--- src/rtl/sar_pkg.sv ---
// rtl/sar_pkg.sv - shared state encoding and constants for the SAR ADC controller
package sar_pkg;
  localparam int SAR_WIDTH = 12;
  localparam logic [SAR_WIDTH-1:0] SAR_MIDSCALE = 12'h7FF;
  localparam int SAR_PERIOD = 32;
  localparam int SAR_TIMEOUT = 16;

  typedef enum logic [2:0] {
    ST_IDLE,
    ST_START,
    ST_CONVERT,
    ST_CAPTURE,
    ST_WAIT
  } sar_state_t;
endpackage

--- src/rtl/sar_frame_timer.sv ---
// rtl/sar_frame_timer.sv - free-running conversion frame counter with wrap pulse
module sar_frame_timer
  import sar_pkg::*;
#(
  parameter int PERIOD = SAR_PERIOD
) (
  input  logic clk,
  input  logic reset_n,
  input  logic en,
  input  logic clr,
  output logic wrap
);
  localparam int CW = $clog2(PERIOD);
  localparam logic [CW-1:0] LAST = CW'(PERIOD - 1);

  logic [CW-1:0] count;

  // wrap marks the edge on which the counter returns to zero
  assign wrap = en && !clr && (count == LAST);

  always_ff @(posedge clk or negedge reset_n) begin
    if (!reset_n) begin
      count <= '0;
    end else if (clr) begin
      count <= '0;
    end else if (en) begin
      count <= wrap ? '0 : count + CW'(1);
    end
  end
endmodule

--- src/rtl/sar_adc_ctrl.sv ---
// rtl/sar_adc_ctrl.sv - conversion sequencer, sample-and-hold and digital comparator
module sar_adc_ctrl
  import sar_pkg::*;
#(
  parameter int WIDTH   = SAR_WIDTH,
  parameter int PERIOD  = SAR_PERIOD,
  parameter int TIMEOUT = SAR_TIMEOUT
) (
  input  logic             clk,
  input  logic             reset_n,
  input  logic             enable,
  input  logic [WIDTH-1:0] vin,
  output logic             sar_s,
  output logic             sar_d,
  input  logic [WIDTH-1:0] sar_q,
  input  logic             sar_cc,
  output logic [WIDTH-1:0] sample,
  output logic             sample_valid,
  output logic             busy,
  output logic             error
);
  localparam int TW = $clog2(TIMEOUT);
  localparam logic [TW-1:0] TLAST = TW'(TIMEOUT - 1);

  sar_state_t       state, state_nx;
  logic [WIDTH-1:0] hold;
  logic [TW-1:0]    tcnt;
  logic             restart;
  logic             wrap;
  logic             timed_out;
  logic             in_idle;

  assign sar_d     = (hold >= sar_q);
  assign timed_out = (tcnt == TLAST);
  assign in_idle   = (state == ST_IDLE);

  sar_frame_timer #(.PERIOD(PERIOD)) u_timer (
    .clk     (clk),
    .reset_n (reset_n),
    .en      (enable),
    .clr     (in_idle),
    .wrap    (wrap)
  );

  always_comb begin
    state_nx = state;
    case (state)
      ST_IDLE:    if (enable) state_nx = ST_START;
      ST_START:   state_nx = ST_CONVERT;
      ST_CONVERT: begin
        if (!sar_cc)        state_nx = ST_CAPTURE;
        else if (timed_out) state_nx = ST_WAIT;
      end
      ST_CAPTURE: state_nx = enable ? ST_WAIT : ST_IDLE;
      ST_WAIT: begin
        if (!enable)   state_nx = ST_IDLE;
        else if (wrap) state_nx = ST_START;
      end
      default:    state_nx = ST_IDLE;
    endcase
  end

  // sar_s and busy are registered from the next state so only sar_d is combinational
  always_ff @(posedge clk or negedge reset_n) begin
    if (!reset_n) begin
      state        <= ST_IDLE;
      sar_s        <= 1'b0;
      busy         <= 1'b0;
      hold         <= '0;
      tcnt         <= '0;
      sample       <= '0;
      sample_valid <= 1'b0;
      error        <= 1'b0;
      restart      <= 1'b0;
    end else begin
      state        <= state_nx;
      sar_s        <= (state_nx == ST_CONVERT) || (state_nx == ST_CAPTURE) ||
                      (state_nx == ST_WAIT);
      busy         <= (state_nx == ST_START) || (state_nx == ST_CONVERT) ||
                      (state_nx == ST_CAPTURE);
      sample_valid <= 1'b0;
      case (state)
        ST_IDLE: restart <= 1'b1;
        ST_START: begin
          hold    <= vin;
          tcnt    <= '0;
          restart <= 1'b0;
          if (restart) error <= 1'b0;
        end
        ST_CONVERT: begin
          tcnt <= tcnt + TW'(1);
          if (!sar_cc) begin
            sample       <= sar_q;
            sample_valid <= 1'b1;
          end else if (timed_out) begin
            error <= 1'b1;
          end
        end
        default: ;
      endcase
    end
  end
endmodule

--- config.mk ---
export PLATFORM = asap7
export DESIGN_NAME = sar_adc_ctrl
export DESIGN_NICKNAME = d
export VERILOG_FILES = /design/src/rtl/sar_pkg.sv /design/src/rtl/sar_frame_timer.sv /design/src/rtl/sar_adc_ctrl.sv
export SDC_FILE = /design/constraint.sdc
export NUM_CORES = 1
export LEC_CHECK = 0
export BUFFER_PORTS_ARGS = -buffer_cell BUFx2_ASAP7_75t_R
export CAP_MARGIN = 40
export CORE_AREA = 0.8 0.8 6.1 11.5
export CORNER = WC
export DETAILED_ROUTE_END_ITERATION = 10
export DIE_AREA = 0 0 6.9 12.3
export PLACE_DENSITY = 0.8
export RECOVER_POWER = 100
export SETUP_SLACK_MARGIN = 2.0
export SLEW_MARGIN = 40
export SYNTH_ARGS = -nofsm -noshare
export SYNTH_HDL_FRONTEND = slang
export SYNTH_SLANG_ARGS = --single-unit
--- constraint.sdc ---
# times in ps, capacitances in fF
create_clock -name clk -period 410 [get_ports clk]
set_input_delay 20.5 -clock clk [delete_from_list [all_inputs] [get_ports clk]]
set_output_delay 20.5 -clock clk [all_outputs]
set_load 3 [all_outputs]
==> Word level (Yosys, flattened, before mapping) <==
Cells that the tools add are included.
{ "totals": {"reg_bits": 41, "latch_bits": 0, "ram_bits": 0, "mem_bits_ro": 0, "input_bits": 28, "output_inout_bits": 17, "elab_cells": 58, "mem_count": 0} }
{ "op_classes": {"addsub": 2, "multipliers": 0, "div_mod_pow": 0, "n_lt_le_gt_ge": 1, "n_eq_ne": 13, "shifts": 0, "mux": 18, "bitwise": 1, "n_reduce_logical": 13} }
{ "op_table": {"columns": ["cell", "count"], "rows": [
  ["$mux 3", 6],
  ["$mux 5", 3],
  ["$pmux 3 s5", 1],
  ["$eq 3x2->1 const B", 4],
  ["$ge 12x12->1", 1],
  ["$pmux 4 s2", 1],
  ["$eq 3x1->1 const B", 2],
  ["$eq 3x3->1 const B", 2],
  ["$ne 2x2->1 const B", 3],
  ["$reduce_bool 2->1", 3],
  ["$add 5x1->5 const B", 1],
  ["$eq 5x5->1 const B", 1],
  ["$mux 1", 5],
  ["$add 4x1->4 const B", 1],
  ["$eq 4x4->1 const B", 1],
  ["$logic_or 1x1->1", 4],
  ["$pmux 1 s2", 2],
  ["$reduce_and 4->1", 1],
  ["$logic_not 3->1", 1],
  ["$logic_and 1x1->1", 2],
  ["$reduce_and 2->1", 1],
  ["$logic_not 1->1", 1],
  ["$not 1->1", 1]
]} }

==> Longest topological paths before layout <==
{ "depth": {"depth_word": 10, "mapped_depth": 6, "mapped_depth_nobuf": 5} }

==> Hierarchy <==
A second synthesis with hierarchy kept.
{ "hier_totals": {"cells_unflattened": 207, "hier_area_um2": 30.837} }
{ "by_module_without_submodules": {"columns": ["mod", "n_inst", "cells_per_inst", "area_each_um2", "seq_area_each_um2"], "rows": [
  ["sar_adc_ctrl", 1, 183, 27.308, 13.647],
  ["sar_frame_timer", 1, 24, 3.528, 1.895]
]} }

==> Worst setup path before layout <==
OpenSTA, ideal clock, no wires.
{ "synth_timing": {"path_kind": "register to register", "from": "reg state[2]", "to": "reg error", "setup_ps": 33.3, "arrival_ps": 317.5, "required_ps": 376.7, "path_slack_ps": 59.2, "stages_incl_launch_ff": 6, "n_path_buf": 0, "synth_period_minus_slack_ps": 350.8, "path_cell_list": "DFFASRHQNx1 > INVx3 > OR3x2 > OR3x1 > AO221x2 > INVx2"} }
{ "synth_between": {"elab_chain_len": 3, "elab_cells_between_ends": 8, "cone_classes": "eq/ne: 5; mux: 1; reduce/logical: 2"} }
{ "synth_rtl": {"columns": ["item", "line_no", "rtl"], "rows": [
  ["start: declaration", "sar_adc_ctrl.sv:25", "sar_state_t state, state_nx;"],
  ["start signal: assignment", "sar_adc_ctrl.sv:76", "state <= state_nx;"],
  ["$eq 3x2->1 or $eq 3x1->1 (tied branches)", "sar_adc_ctrl.sv:82", "case (state)"],
  ["$ne 2x2->1 (no line) or $reduce_bool 2->1 (tied branches)", null, null],
  ["$reduce_and 4->1 (no line)", null, null],
  ["end signal: assignment", "sar_adc_ctrl.sv:73", "error <= 1'b0;"],
  ["end signal: assignment", "sar_adc_ctrl.sv:88", "if (restart) error <= 1'b0;"],
  ["end signal: assignment", "sar_adc_ctrl.sv:96", "error <= 1'b1;"],
  ["end: declaration", "sar_adc_ctrl.sv:20", "output logic error"]
]} }
Several ways; a longest one is shown, not always the timed one.
A chain may end at the register's enable or synchronous reset.

==> Final worst setup path <==
{ "layout_timing": {"from": "reg hold[10]", "to": "out sar_d"} }
{ "layout_between": {"elab_chain_len": 1} }
{ "layout_rtl": {"columns": ["item", "line_no", "rtl"], "rows": [
  ["start: declaration", "sar_adc_ctrl.sv:26", "logic [WIDTH-1:0] hold;"],
  ["start signal: assignment", "sar_adc_ctrl.sv:85", "hold <= vin;"],
  ["$ge 12x12->1", "sar_adc_ctrl.sv:33", "assign sar_d = (hold >= sar_q);"],
  ["end: declaration", "sar_adc_ctrl.sv:14", "output logic sar_d,"]
]} }
Every way passes these cells.

==> run_results.csv <==
group,metric,value,unit
finish,fin_nets,368,
detailed_routing,wl_per_cell,1.315,microns
floorplanning,fp.dieW,6.900,microns
floorplanning,start_util,54.37,%
global_route,track_usage,8.578,%
cts,path_clk_slew,56,ps
placed_design,io_buffers,44,
logic_synthesis,synth_compound_area_share,15.31,%
detailed_routing,drtPass1Iterations,4,
detailed_routing,drc,0,
outcome,failed_checks,"negative setup slack",
cts,clk_latency,81,ps
finish,area_growth,37.72,%
setup_path,worst_setup_path_end_kind,"output port",
logic_synthesis,async_reset_ff_share,100.0,%
timing,hold_viol,0,
floorplanning,rows,39,
global_route,grt_pass1_vias,2273,
finish,fillers,292,
setup_path,critPathKind,"flop to output port",
logic_synthesis,syn_avg_cell_area,0.1485,sq um
timing,final.min_clock_period,458.3,ps
detailed_routing,dr_total_vias,2234,
floorplanning,ioPinCount,45,
logic_synthesis,synth_cells,202,
power,ir_drop,0.005092,V
cts,numCtsBuffers,5,
timing,rsz0062_at_grt,"true",
min_path,hold_start,"enable",
timing,worst_slack,-48.34,ps
setup_path,arrival,438,ps
logic_synthesis,synth-simple-area-share,20.32,%
setup_path,cp-start-kind,"flop",
detailed_routing,m3_length,292,microns
cts,root_buffer,"BUFx2",
logic_synthesis,synth.distinct_cells,32,
setup_path,max_stage_delay,101,ps
detailed_routing,drt_iter0_drc,49,
setup_path,r2r-start,"state[1]",
placed_design,globalplace.congestion,0.4958,
placed_design,hpwlAfterDp,402.1,microns
power,power_per_cell_area,10720,nW/um^2
detailed_routing,wl_m2,189,microns
setup_path,cp_cell_sequence,"XNOR2x2 -> OR3x1 -> OR5x1 -> OA21x2 -> OAI21x1 -> BUFx3",
cts,tritoncts,"built",
detailed_routing,topRoutingLayerUsed,"M5",
global_route,grt_pass1_wl,956,microns
cts,clock_sinks,41,
timing,tns,-48.34,ps
timing,setup_viol_count_final,1,
min_path,hp-class,"input port to flop",
setup_path,slowest_stage,"DFFASRHQNx1",
timing,tightest_slew,158.9,ps
detailed_routing,drt-total-wl,551,microns
floorplanning,fp.dieH,12.30,microns
logic_synthesis,synth_comb_area_leader,"simple AND/OR/NAND/NOR gates",
cts,h-tree-depth,2,
logic_synthesis,synth_adder_area_share,1.313,%
power,total_power,0.4429,mW
logic_synthesis,synth_seq_area_share,51.82,%
logic_synthesis,ys_ff_latch,41,
logic_synthesis,syn_area,29.99,sq um
timing,fmax,2.182,GHz
timing,finalClockSkew,7.250,ps
logic_synthesis,ys.flop_type,"DFFASRHQNx1",
cts,clock_path_buffers,2,
finish,antenna_cells,0,
global_route,grt_max_degree,25,
detailed_routing,wl_m4,46,microns
outcome,outcome,"finished with violations",
run,max_cap_viol_count,0,
floorplanning,coreArea,55.16,sq um
setup_path,critPathMaxFanout,2,
logic_synthesis,synthXorXnorAreaFrac,4.278,%
logic_synthesis,ys_warn_count,1,
timing,period_share,111.8,%
global_route,overflow,0,
setup_path,setup.worst_path.start,"hold[10]",
power,leakage,369.7,nW
timing,drv_slew,0,
finish,drive_gt1_share,41.64,%
floorplanning,dieArea,84.87,sq um
placed_design,pre_cts_slack,28.77,ps
setup_path,worstPathRequired,390,ps
detailed_routing,drtAntennaViolNets,0,
timing,max_slew_margin,50.33,%
detailed_routing,routed_via_density,5.332,
per-layer routing:
| layer | vias to the layer above | GRT usage (%) |
|---|---|---|
| M1 | 904 | - |
| M2 | 1198 | 16.59 |
| M3 | 108 | 18.97 |
| M4 | 24 | 2.666 |
| M5 | 0 | 3.570 |
| M6 | 0 | 0 |
| M7 | - | 0 |
timing repair:
item	CTS	global route
pin swaps	8	2
setup buffers	5	0
hold buffers	40	0
endpoints found under the setup margin	1	1
endpoints found under the hold margin	50	0
gates resized for setup	1	0
layout by cell type (no fill, tap or decap), drive strengths merged, types with 2 or more instances in the layout:
cell	n
OR3	13
OR2	4
AND3	19
MAJ	3
INV	28
AO21	26
OR5	2
OA21	5
AND2	6
BUF	107
TIEHI	41
DFFASRHQN	41
AO221	2
OAI21	5
NAND2	8
XOR2	5
NOR2	14
AO22	2
XNOR2	3
OA211	2
cell type report:
class	instances	area, sq um	share of cell area (%)
Clock buffer	8	0.8456	2.047
Inverter	28	1.268	3.071
Multi-Input combinational cell	124	12.35	29.90
Sequential cell	41	15.54	37.63
Tap cell	78	2.274	5.507
Tie cell	41	1.793	4.342
Timing Repair Buffer	99	7.232	17.51
sequential cells by signal, summed over array words and instances, names as in the netlist:
| name | cells |
|---|---|
| sample | 12 |
| busy | 1 |
| tcnt | 4 |
| sample_valid | 1 |
| hold | 12 |
| error | 1 |
| state | 3 |
| restart | 1 |
| u_timer.count | 5 |
| sar_s | 1 |
final timing paths:
check                                   endpoint  slack, ps  cells past startpoint
max in group asynchronous               state[0]        332                      4
worst min-delay path            u_timer.count[0]          6                      4
worst min register to register           restart         86                      1
min in group asynchronous              sample[0]         16                      4
worst max-delay path                       sar_d        -48                      6
worst max register to register           hold[8]          8                      5
report_power, final:
group	internal, mW	leakage (nW)	switching, mW
Clock	0.0275	14.1	0.0281
Sequential	0.141	91.5	0.0247
Combinational	0.113	264	0.108
Total	0.281	370	0.161
Yosys cell counts (2+ instances only):
library cell  number  share of area [%]
DFFASRHQNx1       41                 52
INVx1             26                3.8
AO21x1            25                7.3
AND3x1            19                5.5
NOR2x1            14                4.1
OR3x1             11                3.2
NAND2x1            8                2.3
AND2x2             6                1.8
OA21x2             5                1.7
OAI21x1            5                1.9
XOR2x2             5                2.7
OR2x2              4                1.2
BUFx2              3               0.73
BUFx3              3               0.88
MAJx2              3                1.3
XNOR2x2            3                1.6
AO22x1             2               0.88
BUFx6f             2               0.97
OA211x2            2               0.78
OR3x2              2               0.68
OR5x1              2               0.78
metrics by stage:
stage | cells | util [%] | instance area (sq um) | hold WS (ps)
global placement | 366 | 67.51 | 37.24 | 56.89
global route | 419 | 74.89 | 41.31 | 0.5069
floorplan | 242 | - | 31.74 | -7.748
finish | 419 | 74.89 | 41.31 | 6.110
detailed placement | 366 | 67.51 | 37.24 | 57.18
CTS | 419 | 75.02 | 41.38 | 3.527
worst max-delay path, delay by kind of cell (launching register included):
family	cells	cell delay, ps
XOR/XNOR	1	59
buffers and inverters	1	33
flip-flops	1	101
AND/OR/NAND/NOR	2	109
AO/OA/AOI/OAI	2	52
cell families (layout without fill, tap and decap cells):
| group | Yosys count | after routing |
|---|---|---|
| other | 1 | 41 |
| XOR/XNOR | 8 | 8 |
| flip-flops | 41 | 41 |
| buffers and inverters | 36 | 135 |
| AND/OR/NAND/NOR | 68 | 68 |
| adder cells (fa/ha/maj) | 3 | 3 |
| AO/OA/AOI/OAI | 45 | 45 |
No activity file was read; power rests on OpenSTA's default activity.
